--- src/rtl/exec_issue_queue_pkg.sv ---
// ----------------------------------------------------------------------------
// exec_issue_queue_pkg
//
// Purpose:
//   Shared constants and helpers for the in-order issue buffer that sits
//   directly upstream of exec.
//
// Contents:
//   LEN_EXEC_INFO : width of one packed exec_info word. It must match the
//                   width used by exec and by instruction decode.
//   IQ_DEPTH      : default number of queue entries.
//   is_pow2()     : elaboration-time check that a depth is a power of two
//                   and at least 2.
// ----------------------------------------------------------------------------
package exec_issue_queue_pkg;

    // Width of one packed exec_info word, shared with exec and decode.
    localparam int LEN_EXEC_INFO = 32;

    // Default queue depth. The pointers rely on natural wrap, so any depth
    // used here must be a power of two.
    localparam int IQ_DEPTH = 4;

    // True when value is a power of two and at least 2.
    function automatic bit is_pow2(input int value);
        return (value >= 2) && ((value & (value - 1)) == 0);
    endfunction

endpackage : exec_issue_queue_pkg

--- src/rtl/exec_issue_queue_ptr.sv ---
// ----------------------------------------------------------------------------
// exec_iq_ptr
//
// Purpose:
//   Next-state logic for the issue queue read pointer, write pointer and
//   occupancy count. This block is purely combinational. The registers live
//   in exec_issue_queue.
//
// Ports:
//   push      in   1      an entry is written this cycle
//   pop       in   1      the head entry is issued to exec this cycle
//   flush     in   1      drop every entry; highest priority
//   rd_ptr_q  in   PW     current read pointer
//   wr_ptr_q  in   PW     current write pointer
//   count_q   in   CW     current occupancy
//   rd_ptr_d  out  PW     next read pointer
//   wr_ptr_d  out  PW     next write pointer
//   count_d   out  CW     next occupancy
// ----------------------------------------------------------------------------
module exec_iq_ptr
    import exec_issue_queue_pkg::*;
#(
    parameter  int DEPTH = IQ_DEPTH,
    localparam int PW    = $clog2(DEPTH),
    localparam int CW    = $clog2(DEPTH) + 1
) (
    input  logic          push,
    input  logic          pop,
    input  logic          flush,
    input  logic [PW-1:0] rd_ptr_q,
    input  logic [PW-1:0] wr_ptr_q,
    input  logic [CW-1:0] count_q,
    output logic [PW-1:0] rd_ptr_d,
    output logic [PW-1:0] wr_ptr_d,
    output logic [CW-1:0] count_d
);

    // Pointers advance independently and wrap modulo DEPTH through their
    // natural width. The count is kept separately so that full and empty
    // never alias. A flush zeroes everything and overrides any push or pop
    // in the same cycle.
    always_comb begin
        rd_ptr_d = rd_ptr_q;
        wr_ptr_d = wr_ptr_q;
        count_d  = count_q;

        if (flush) begin
            rd_ptr_d = '0;
            wr_ptr_d = '0;
            count_d  = '0;
        end else begin
            if (push) begin
                wr_ptr_d = wr_ptr_q + PW'(1);
            end
            if (pop) begin
                rd_ptr_d = rd_ptr_q + PW'(1);
            end

            // A push and a pop in the same cycle leave the occupancy unchanged.
            case ({push, pop})
                2'b10:   count_d = count_q + CW'(1);
                2'b01:   count_d = count_q - CW'(1);
                default: count_d = count_q;
            endcase
        end
    end

endmodule : exec_iq_ptr

--- src/rtl/exec_issue_queue.sv ---
// ----------------------------------------------------------------------------
// exec_issue_queue
//
// Purpose:
//   In-order issue buffer in front of exec. It holds up to DEPTH packed
//   exec_info words from decode/operand-read and offers the oldest one to
//   exec through the order/accepted handshake. An entry is removed only when
//   exec accepts it. A flush (branch hazard or jump redirect) discards every
//   queued entry.
//
// Ports:
//   clk        in   1         clock; all state updates on posedge
//   rst        in   1         synchronous, active-high reset
//   in_valid   in   1         upstream offers in_info this cycle
//   in_ready   out  1         queue can take an entry (not full)
//   in_info    in   LEN_EI    exec_info word to enqueue
//   flush      in   1         drop all entries (redirect)
//   exec_busy  in   1         exec has a multi-cycle op in flight
//   order      out  1         head entry offered to exec
//   accepted   in   1         exec took the head entry this cycle
//   exec_info  out  LEN_EI    head entry; all-zero when empty
//   count      out  CW        occupancy, 0..DEPTH
// ----------------------------------------------------------------------------
module exec_issue_queue
    import exec_issue_queue_pkg::*;
#(
    parameter int DEPTH  = IQ_DEPTH,
    parameter int LEN_EI = LEN_EXEC_INFO
) (
    input  logic                     clk,
    input  logic                     rst,
    input  logic                     in_valid,
    output logic                     in_ready,
    input  logic [LEN_EI-1:0]        in_info,
    input  logic                     flush,
    input  logic                     exec_busy,
    output logic                     order,
    input  logic                     accepted,
    output logic [LEN_EI-1:0]        exec_info,
    output logic [$clog2(DEPTH):0]   count
);

    localparam int PW = $clog2(DEPTH);
    localparam int CW = $clog2(DEPTH) + 1;

    // Pointer wrap depends on DEPTH being a power of two.
    if (!is_pow2(DEPTH)) begin : g_depth_check
        $error("exec_issue_queue: DEPTH must be a power of two and >= 2");
    end

    logic [PW-1:0]     rd_ptr_q;
    logic [PW-1:0]     rd_ptr_d;
    logic [PW-1:0]     wr_ptr_q;
    logic [PW-1:0]     wr_ptr_d;
    logic [CW-1:0]     count_q;
    logic [CW-1:0]     count_d;
    logic [LEN_EI-1:0] mem_q [DEPTH];
    logic [LEN_EI-1:0] mem_d [DEPTH];

    logic              empty;
    logic              full;
    logic              push;
    logic              pop;

    // Handshake decode. Every output here comes only from registered state
    // plus exec_busy and flush, so accepted cannot loop back into order.
    // A full queue refuses in_valid even in a cycle where the head is popped,
    // which keeps in_ready a function of registered state alone.
    always_comb begin
        empty     = (count_q == '0);
        full      = (count_q == CW'(DEPTH));
        in_ready  = ~full;
        order     = ~empty & ~exec_busy & ~flush;
        push      = in_valid & in_ready & ~flush;
        pop       = accepted & order;
        exec_info = empty ? '0 : mem_q[rd_ptr_q];
        count     = count_q;
    end

    // Entry storage. A push writes the slot at the write pointer. The head
    // slot is therefore never written while it is being presented, so
    // exec_info stays stable until exec accepts it.
    always_comb begin
        mem_d = mem_q;
        if (push) begin
            mem_d[wr_ptr_q] = in_info;
        end
    end

    // Pointer and count next-state logic. A flush clears everything.
    exec_iq_ptr #(
        .DEPTH (DEPTH)
    ) u_ptr (
        .push     (push),
        .pop      (pop),
        .flush    (flush),
        .rd_ptr_q (rd_ptr_q),
        .wr_ptr_q (wr_ptr_q),
        .count_q  (count_q),
        .rd_ptr_d (rd_ptr_d),
        .wr_ptr_d (wr_ptr_d),
        .count_d  (count_d)
    );

    // Control state registers. Reset has the same effect as a flush and
    // wins over any activity in the same cycle.
    always_ff @(posedge clk) begin
        if (rst) begin
            rd_ptr_q <= '0;
            wr_ptr_q <= '0;
            count_q  <= '0;
        end else begin
            rd_ptr_q <= rd_ptr_d;
            wr_ptr_q <= wr_ptr_d;
            count_q  <= count_d;
        end
    end

    // Storage registers have no reset. A slot is only read after it has
    // been written, so stale contents are never visible.
    always_ff @(posedge clk) begin
        mem_q <= mem_d;
    end

`ifndef SYNTHESIS
    // Exec must not accept while busy. The RTL already ignores such a pulse
    // because order is low while exec_busy is high. This check makes the
    // protocol violation visible in simulation.
    always_ff @(posedge clk) begin
        if (!rst && accepted && exec_busy) begin
            $error("exec_issue_queue: accepted asserted while exec_busy=1");
        end
    end
`endif

endmodule : exec_issue_queue

--- config.mk ---
export PLATFORM = asap7
export DESIGN_NAME = exec_issue_queue
export DESIGN_NICKNAME = d
export VERILOG_FILES = /design/src/rtl/exec_issue_queue_pkg.sv /design/src/rtl/exec_issue_queue_ptr.sv /design/src/rtl/exec_issue_queue.sv
export SDC_FILE = /design/constraint.sdc
export NUM_CORES = 1
export LEC_CHECK = 0
export BUFFER_PORTS_ARGS = -buffer_cell BUFx3_ASAP7_75t_R
export CAP_MARGIN = 20
export CORE_ASPECT_RATIO = 1.5
export CORE_UTILIZATION = 30
export CORNER = BC
export DETAILED_ROUTE_END_ITERATION = 16
export HOLD_SLACK_MARGIN = 5.0
export PLACE_DENSITY_LB_ADDON = 0.08
export SLEW_MARGIN = 20
export SYNTH_ARGS = -nofsm -noshare
export SYNTH_HDL_FRONTEND = slang
export SYNTH_SLANG_ARGS = --single-unit
--- constraint.sdc ---
# times in ps, capacitances in fF
create_clock -name clk -period 400 [get_ports clk]
set_clock_uncertainty 15 [all_clocks]
set_input_delay 80 -clock clk [delete_from_list [all_inputs] [get_ports clk]]
set_output_delay 80 -clock clk [all_outputs]
set_load 0.5 [all_outputs]
--- asap7_excerpts/config.mk ---
# Some lines of asap7/config.mk
# A value set with ?= is a default, which the design's own settings replace.
export DONT_USE_CELLS          = *x1p*_ASAP7* *xp*_ASAP7*
export DONT_USE_CELLS          += SDF* ICG*
export MIN_ROUTING_LAYER       ?= M2
export MIN_CLK_ROUTING_LAYER   ?= M4
export MAX_ROUTING_LAYER       ?= M7
--- asap7_excerpts/tech.lef ---
# Some lines of asap7/lef/asap7_tech_1x_201209.lef
LAYER M2
  TYPE ROUTING ;
  DIRECTION HORIZONTAL ;
  WIDTH 0.018 ;
  PITCH 0.045 0.036 ;
END M2
LAYER M3
  TYPE ROUTING ;
  DIRECTION VERTICAL ;
  PITCH 0.036 ;
  WIDTH 0.018 ;
END M3
LAYER M4
  TYPE ROUTING ;
  DIRECTION HORIZONTAL ;
  PITCH 0.048 ;
  WIDTH 0.024 ;
END M4
LAYER M5
  TYPE ROUTING ;
  DIRECTION VERTICAL ;
  PITCH 0.048 ;
  WIDTH 0.024 ;
END M5
LAYER M6
  TYPE ROUTING ;
  DIRECTION HORIZONTAL ;
  PITCH 0.064 ;
  WIDTH 0.032 ;
END M6
LAYER M7
  TYPE ROUTING ;
  DIRECTION VERTICAL ;
  PITCH 0.064 ;
  WIDTH 0.032 ;
  TYPE ROUTING ;
  DIRECTION VERTICAL ;
END M7
# Some lines of asap7/lef/asap7sc7p5t_28_R_1x_220121a.lef
SITE asap7sc7p5t
  CLASS CORE ;
  SIZE 0.054 BY 0.270 ;
END asap7sc7p5t
--- asap7_excerpts/setRC.tcl ---
# Some lines of asap7/setRC.tcl
# Resistance in kohm and capacitance in fF, per um of wire. Final timing uses extracted values instead.
set_layer_rc -layer M2 -resistance 4.62311E-02 -capacitance 1.84542E-01
set_layer_rc -layer M3 -resistance 3.63251E-02 -capacitance 1.53955E-01
set_layer_rc -layer M4 -resistance 2.03083E-02 -capacitance 1.89434E-01
set_layer_rc -layer M5 -resistance 1.93005E-02 -capacitance 1.71593E-01
set_layer_rc -layer M6 -resistance 1.18619E-02 -capacitance 1.76146E-01
set_layer_rc -layer M7 -resistance 1.25311E-02 -capacitance 1.47030E-01
set_wire_rc -signal -resistance 3.23151E-02 -capacitance 1.73323E-01
set_wire_rc -clock -resistance 5.13971E-02 -capacitance 1.44549E-01
--- asap7_excerpts/cells.lib ---
/* Excerpt of the cell library that the flow read, with its values unchanged. It holds, for a
   selection of cell families, the type with the most instances after synthesis. Some cells of the
   worst setup path after layout are included. Delay tables are given for some arcs of that path,
   cut to the rows and columns near its slews and loads. Of an arc's conditions, only those that set
   its delay on the path are kept. Further tables are examples, with their first few index points
   only. Units and nominal conditions, the same in each file, are given once. Everything else is
   left out. */
/* asap7/lib/NLDM/asap7sc7p5t_AO_RVT_FF_nldm_211120.lib.gz */
library (asap7sc7p5t_AO_RVT_FF_nldm_211120) {
  delay_model : table_lookup;
  capacitive_load_unit (1,ff);
  leakage_power_unit : "1pW";
  time_unit : "1ps";
  voltage_unit : "1V";
  nom_temperature : 0;
  nom_voltage : 0.77;
  operating_conditions (PVT_0P77V_0C) {
    process : 1;
    temperature : 0;
    voltage : 0.77;
  }
  cell (AO21x2_ASAP7_75t_R) {
    area : 0.10206;
    leakage_power () {
      value : 117.924;
    }
    pin (Y) {
      direction : output;
      function : "(A1 * A2) + (B)";
    }
    pin (A1) {
      direction : input;
      capacitance : 0.619635;
      rise_capacitance : 0.619635;
      fall_capacitance : 0.612907;
    }
    pin (A2) {
      direction : input;
      capacitance : 0.635558;
      rise_capacitance : 0.635482;
      fall_capacitance : 0.635558;
    }
    pin (B) {
      direction : input;
      capacitance : 0.635811;
      rise_capacitance : 0.628616;
      fall_capacitance : 0.635811;
    }
  }
}
/* asap7/lib/NLDM/asap7sc7p5t_INVBUF_RVT_FF_nldm_220122.lib.gz */
library (asap7sc7p5t_INVBUF_RVT_FF_nldm_211120) {
  lu_table_template (delay_template_7x7_x1) {
    variable_1 : input_net_transition;
    variable_2 : total_output_net_capacitance;
  }
  cell (BUFx3_ASAP7_75t_R) {
    area : 0.08748;
    pin (Y) {
      direction : output;
      function : "A";
      timing () {
        related_pin : "A";
        timing_sense : positive_unate;
        timing_type : combinational;
        cell_rise (delay_template_7x7_x1) {
          index_1 ("5, 10");
          index_2 ("1.44, 2.88");
          values ( \
            "11.5991, 13.2707", \
            "13.1278, 14.7776" \
          );
        }
      }
    }
    pin (A) {
      direction : input;
      capacitance : 0.693513;
      rise_capacitance : 0.693366;
      fall_capacitance : 0.693513;
    }
  }
  cell (BUFx6f_ASAP7_75t_R) {
    area : 0.1458;
    pin (Y) {
      direction : output;
      function : "A";
      timing () {
        related_pin : "A";
        timing_sense : positive_unate;
        timing_type : combinational;
        cell_fall (delay_template_7x7_x1) {
          index_1 ("80, 160, 320");
          index_2 ("23.04, 46.08");
          values ( \
            "37.1106, 46.4456", \
            "46.4533, 55.8543", \
            "60.1279, 69.7688" \
          );
        }
      }
    }
    pin (A) {
      direction : input;
      capacitance : 1.33316;
      rise_capacitance : 1.33316;
      fall_capacitance : 1.32962;
    }
  }
  cell (INVx1_ASAP7_75t_R) {
    area : 0.04374;
    leakage_power () {
      value : 32.6162;
    }
    pin (Y) {
      direction : output;
      function : "!A";
    }
    pin (A) {
      direction : input;
      capacitance : 0.683716;
      rise_capacitance : 0.683678;
      fall_capacitance : 0.683716;
    }
  }
}
/* asap7/lib/NLDM/asap7sc7p5t_OA_RVT_FF_nldm_211120.lib.gz */
library (asap7sc7p5t_OA_RVT_FF_nldm_211120) {
  lu_table_template (delay_template_7x7_x1) {
    variable_1 : input_net_transition;
    variable_2 : total_output_net_capacitance;
  }
  cell (OA211x2_ASAP7_75t_R) {
    area : 0.11664;
    leakage_power () {
      value : 109.87;
    }
    pin (Y) {
      direction : output;
      function : "(A1 * B * C) + (A2 * B * C)";
      timing () {
        related_pin : "B";
        timing_sense : positive_unate;
        timing_type : combinational;
        when : "(A1 * !A2 * C)";
        cell_rise (delay_template_7x7_x1) {
          index_1 ("10, 20, 40");
          index_2 ("1.44, 2.88, 5.76");
          values ( \
            "21.0047, 23.8775, 28.6563", \
            "23.1398, 26.0131, 30.7879", \
            "26.4805, 29.3783, 34.2161" \
          );
        }
      }
    }
    pin (A1) {
      direction : input;
      capacitance : 0.541166;
      rise_capacitance : 0.536639;
      fall_capacitance : 0.541166;
    }
    pin (A2) {
      direction : input;
      capacitance : 0.570419;
      rise_capacitance : 0.570067;
      fall_capacitance : 0.570419;
    }
    pin (B) {
      direction : input;
      capacitance : 0.437017;
      rise_capacitance : 0.437017;
      fall_capacitance : 0.430291;
    }
    pin (C) {
      direction : input;
      capacitance : 0.447261;
      rise_capacitance : 0.447261;
      fall_capacitance : 0.439142;
    }
  }
  cell (OA21x2_ASAP7_75t_R) {
    area : 0.10206;
    pin (Y) {
      direction : output;
      function : "(A1 * B) + (A2 * B)";
      timing () {
        related_pin : "A1";
        timing_sense : positive_unate;
        timing_type : combinational;
        cell_rise (delay_template_7x7_x1) {
          index_1 ("5, 10, 20");
          index_2 ("1.44, 2.88");
          values ( \
            "15.7801, 18.3333", \
            "17.2546, 19.8084", \
            "20.0816, 22.6091" \
          );
        }
      }
    }
    pin (A1) {
      direction : input;
      capacitance : 0.618357;
      rise_capacitance : 0.61012;
      fall_capacitance : 0.618357;
    }
    pin (A2) {
      direction : input;
      capacitance : 0.64849;
      rise_capacitance : 0.64849;
      fall_capacitance : 0.648421;
    }
    pin (B) {
      direction : input;
      capacitance : 0.636321;
      rise_capacitance : 0.636321;
      fall_capacitance : 0.629252;
    }
  }
}
/* asap7/lib/NLDM/asap7sc7p5t_SIMPLE_RVT_FF_nldm_211120.lib.gz */
library (asap7sc7p5t_SIMPLE_RVT_FF_nldm_250407) {
  lu_table_template (delay_template_7x7) {
    variable_1 : input_net_transition;
    variable_2 : total_output_net_capacitance;
  }
  power_lut_template (power_template_7x7) {
    variable_1 : input_transition_time;
    variable_2 : total_output_net_capacitance;
  }
  cell (AND4x1_ASAP7_75t_R) {
    area : 0.10206;
    cell_leakage_power : 60.849;
    leakage_power () {
      value : 60.849;
    }
    pin (Y) {
      direction : output;
      function : "(A * B * C * D)";
      internal_power () {
        related_pin : "D";
        rise_power (power_template_7x7) {
          index_1 ("5, 10");
          index_2 ("0.72, 1.44, 2.88");
          values ( \
            "0.358386, 0.365175, 0.376376", \
            "0.349175, 0.355834, 0.366583" \
          );
        }
      }
    }
    pin (A) {
      direction : input;
      capacitance : 0.65759;
      rise_capacitance : 0.656388;
      fall_capacitance : 0.65759;
    }
    pin (B) {
      direction : input;
      capacitance : 0.613859;
      rise_capacitance : 0.613859;
      fall_capacitance : 0.603316;
    }
    pin (C) {
      direction : input;
      capacitance : 0.612111;
      rise_capacitance : 0.612111;
      fall_capacitance : 0.600632;
    }
    pin (D) {
      direction : input;
      capacitance : 0.630056;
      rise_capacitance : 0.630056;
      fall_capacitance : 0.617848;
    }
  }
  cell (NAND2x1_ASAP7_75t_R) {
    area : 0.08748;
    pin (Y) {
      direction : output;
      function : "(!A) + (!B)";
      timing () {
        related_pin : "A";
        timing_sense : negative_unate;
        timing_type : combinational;
        cell_rise (delay_template_7x7) {
          index_1 ("20, 40, 80");
          index_2 ("0.72, 1.44");
          values ( \
            "12.2943, 14.6909", \
            "16.4925, 19.5726", \
            "22.6271, 26.6672" \
          );
        }
      }
    }
    pin (A) {
      direction : input;
      capacitance : 1.07898;
      rise_capacitance : 1.07898;
      fall_capacitance : 1.04531;
    }
    pin (B) {
      direction : input;
      capacitance : 1.08055;
      rise_capacitance : 1.07894;
      fall_capacitance : 1.08055;
    }
  }
}
/* asap7/lib/NLDM/asap7sc7p5t_SEQ_RVT_FF_nldm_220123.lib */
library (asap7sc7p5t_SEQ_RVT_FF_nldm_220123) {
  lu_table_template (delay_template_7x7) {
    variable_1 : input_net_transition;
    variable_2 : total_output_net_capacitance;
  }
  power_lut_template (passive_power_template_7x1) {
    variable_1 : input_transition_time;
  }
  cell (DFFHQNx1_ASAP7_75t_R) {
    area : 0.2916;
    leakage_power () {
      value : 150.698;
    }
    pin (QN) {
      direction : output;
      function : "IQN";
    }
    pin (CLK) {
      direction : input;
      capacitance : 0.52201;
      rise_capacitance : 0.517449;
      fall_capacitance : 0.52201;
      internal_power () {
        when : "(!D * !QN)";
        fall_power (passive_power_template_7x1) {
          index_1 ("5, 10");
          values ( \
            "0.729938, 0.724046" \
          );
        }
      }
    }
    pin (D) {
      direction : input;
      capacitance : 0.62135;
      rise_capacitance : 0.62135;
      fall_capacitance : 0.619256;
    }
    ff (IQN,IQNN) {
      clocked_on : "CLK";
      next_state : "!D";
    }
  }
  cell (DFFHQNx3_ASAP7_75t_R) {
    area : 0.32076;
    pin (QN) {
      direction : output;
      function : "IQN";
      timing () {
        related_pin : "CLK";
        timing_sense : non_unate;
        timing_type : rising_edge;
        cell_fall (delay_template_7x7) {
          index_1 ("5, 10");
          index_2 ("23.04, 46.08, 92.16");
          values ( \
            "75.4784, 96.2935, 133.719", \
            "77.0307, 97.8487, 135.27" \
          );
        }
      }
    }
    pin (CLK) {
      direction : input;
      capacitance : 0.522174;
      rise_capacitance : 0.518012;
      fall_capacitance : 0.522174;
    }
    pin (D) {
      direction : input;
      capacitance : 0.621641;
      rise_capacitance : 0.621641;
      fall_capacitance : 0.619516;
    }
    ff (IQN,IQNN) {
      clocked_on : "CLK";
      next_state : "!D";
    }
  }
}
# Cells and area after synthesis, for the excerpt's cell types
# synth_cell_usage
lib_cell,count,area_um2
INVx1,137,5.992
DFFHQNx1,135,39.366
AND4x1,129,13.166
AO21x2,100,10.206
OA211x2,65,7.582
NAND2x1,65,5.686
OA21x2,33,3.368
BUFx3,22,1.925
BUFx6f,1,0.146
other types (20),124,11.022
all cells,811,98.459

# Slew, load and delay along the final worst setup path
# Loads are pin plus wire capacitance. Wire resistance can move a delay away from a plain table lookup.
# layout_path_start
kind,reg-to-output
launch_clk_at_ps,57.8
# layout_path_arcs
lib_cell,pins,edge_in_out,input_wire_delay_ps,input_slew_ps,load_fF,arc_delay_ps
DFFHQNx3,CLK->QN,rise->fall,0.0,9.2,39.97,88.1
BUFx6f,A->Y,fall->fall,8.1,95.2,30.43,36.9
NAND2x1,A->Y,fall->rise,11.8,49.7,0.64,17.6
OA211x2,B->Y,rise->rise,0.1,17.8,0.84,21.5
OA21x2,A1->Y,rise->rise,0.1,9.2,0.92,16.1
BUFx3,A->Y,rise->rise,0.1,7.8,0.67,11.6
# layout_capture
t_arrival_ps,269.7
required_ps,305.0
path_slack_ps,35.3

==> flow_summary.json <==
{
  "setup_viol": 0,
  "fin_util_pct": 34.90,
  "hold_class": "register to register",
  "cts_inserted_buffers": 17,
  "ios": 75,
  "hpwl_mm": 1.488,
  "clockBufferDepth": 2,
  "num_antenna_cells": 0,
  "drive_gt1_share_pct": 39.46,
  "grt_pass1_vias": 7039,
  "rrSetupSlack_ps": 107,
  "cts_tree": "built",
  "routabilityCongestion": 0.5309,
  "final_cell_mix": "135 x INVx1, 132 x DFFHQNx1, 129 x AND4x1",
  "synth_flop_cell": "DFFHQNx1",
  "htree_levels": 4,
  "dp_worst_setup_slack_ps": 101.8,
  "tns_ps": 0,
  "fin_crit_ps": 364.7,
  "fin_crit_sh_pct": 91.18,
  "r2r_start": "wr_ptr_q[1]$_SDFFE_PP0P_",
  "dieArea_um2": 406.1,
  "synthArstFlopShare_pct": 0,
  "grt_max_degree": 99,
  "rows": 81,
  "drv_slew": 0,
  "core_area_um2": 322.4,
  "synthesis.area_um2": 98.46,
  "timing.hold.ws_ps": 30.05,
  "cp_cell_sequence": "BUFx6f > NAND2x1 > OA211x2 > OA21x2 > BUFx3",
  "maxCapViolations": 0,
  "dp_cells": 984,
  "cp_max_fo": 41,
  "wl_per_cell_um": 2.469,
  "die_x_um": 16.79,
  "cts_resized": 0,
  "routed_via_density": 7.232,
  "synthToLayoutAreaGrowth_pct": 14.27,
  "holdPathEnd": "mem_q[84]$_DFFE_PP_",
  "total_power_mw": 1.554,
  "die_height_um": 24.19,
  "ys_warn_count": 1,
  "stdcell_count": 1016,
  "post_dp_cell_area_um2": 105.2,
  "first_pass_iters": 4,
  "fillers": 1590,
  "syn_inst": 811,
  "critPathBufInv": 2,
  "num_vias": 7348,
  "start_kind": "register",
  "ff2ff_path_depth": 5,
  "syn_avg_cell_area_um2": 0.1214,
  "clock_sinks": 135,
  "holdPathStages": 2,
  "clkTransAtPathRegs_ps": 9,
  "leakagePower_nw": 75.21,
  "fin_nets": 879,
  "ys_types": 29,
  "cts-root-buf": "BUFx8",
  "start_util_pct": 30.54,
  "slowest_delay_ps": 88,
  "routed_wirelength_mm": 2.509,
  "worst_pin_slew_ps": 122.9,
  "route.detailed.drc": 0,
  "ys_ff_latch": 135,
  "final_common_cell": "INVx1",
  "arrival_ps": 270,
  "relSlewSlack_pct": 61.60,
  "reg2reg_to": "mem_q[110]$_DFFE_PP_",
  "hold_buffers": 0,
  "drt-m2-wl_mm": 1.012,
  "overflow": 0,
  "antenna_left": 0,
  "drt_iter0_drc": 168,
  "vdd_drop_max_mv": 4.338,
  "slowest_stage": "DFFHQNx3",
  "insertion_delay_ps": 61,
  "crit_family": "flip-flops",
  "yosysSeqAreaShare_pct": 39.98,
  "post_cts.repair.setup_buffers": 0,
  "hold_viol_final": 0,
  "fmax_ghz": 2.742,
  "dr_wl_m4_um": 183,
  "syn_nets": 849,
  "io_buffer_count": 74,
  "endpoint_kind": "primary output",
  "grt_pass1_wl_mm": 3.821,
  "grt_setup_unrepaired": "no",
  "min_from": "mem_q[84]$_DFFE_PP_",
  "critPathKind": "register to primary output",
  "fin_area_um2": 112.5,
  "status": "finished clean",
  "m3_length_mm": 1.261,
  "powerDensity_nw_per_um2": 13810,
  "track_usage_pct": 7.585,
  "cp.required_ps": 305,
  "finalWorstSetupSlack_ps": 35.29
}
[worst max-delay path by stage]
stage,end,depth (start not counted),start
2_1_floorplan,exec_info[21],6,rd_ptr_q[0]$_SDFFE_PP0P_
3_3_place_gp,exec_info[22],5,rd_ptr_q[0]$_SDFFE_PP0P_
3_5_place_dp,exec_info[14],5,rd_ptr_q[0]$_SDFFE_PP0P_
4_1_cts,exec_info[14],5,rd_ptr_q[0]$_SDFFE_PP0P_
5_1_grt,exec_info[16],5,rd_ptr_q[0]$_SDFFE_PP0P_
6_report,exec_info[22],5,rd_ptr_q[0]$_SDFFE_PP0P_
[per-layer routing]
metal  up-vias  track usage [%]  part of all wire (%)
M7           -                0                     0
M6           0                0                     0
M5           0            1.793                   2.0
M4          51            2.424                   7.3
M3         376            15.82                    50
M2        4048            16.80                    40
M1        2873                -                     -
[cells by family after synthesis]
family	synth area share, %
AND/OR/NAND/NOR	21.50
flip-flops	39.98
buffers and inverters	12.65
AO/OA/AOI/OAI	25.54
XOR/XNOR	0.3258
[worst register-to-register path, stage by stage, from the launching register on]
cell and delay, ps:
DFFHQNx2 73, INVx2 54, BUFx3 55, OR3x1 35
BUFx3 26, AO21x2 31
[state kept, by name, summed over array words and instances (netlist names)]
signal / count
count: 3
mem_q: 128
rd_ptr_q: 2
wr_ptr_q: 2
[cell usage after synthesis, types with 3 or more instances]
cell type    n  area [µm²]
AND2x2       3      0.2624
INVx1      137       5.992
BUFx2       56       4.082
OR3x1        7      0.6124
AND3x1       5      0.4374
AO21x1      32       2.799
OA21x2      33       3.368
NAND2x1     65       5.686
AND4x1     129       13.17
BUFx3       22       1.925
OA211x2     65       7.582
AO21x2     100       10.21
DFFHQNx1   135       39.37
[power by group]
part           switching [mW]  total (mW)  internal (mW)
logic                  0.0848       0.190          0.105
registers              0.0279       0.630          0.602
clock network           0.241       0.734          0.494
[cell type report]
cell class	count	area, µm²	share of cell area, %
Timing Repair Buffer	92	8.281	7.360
Clock inverter	4	0.2916	0.2592
Sequential cell	135	39.42	35.04
Tap cell	162	4.724	4.199
Clock buffer	28	7.057	6.272
Multi-Input combinational cell	457	46.64	41.45
Inverter	138	6.094	5.417
No activity file was read; power rests on OpenSTA's default activity.
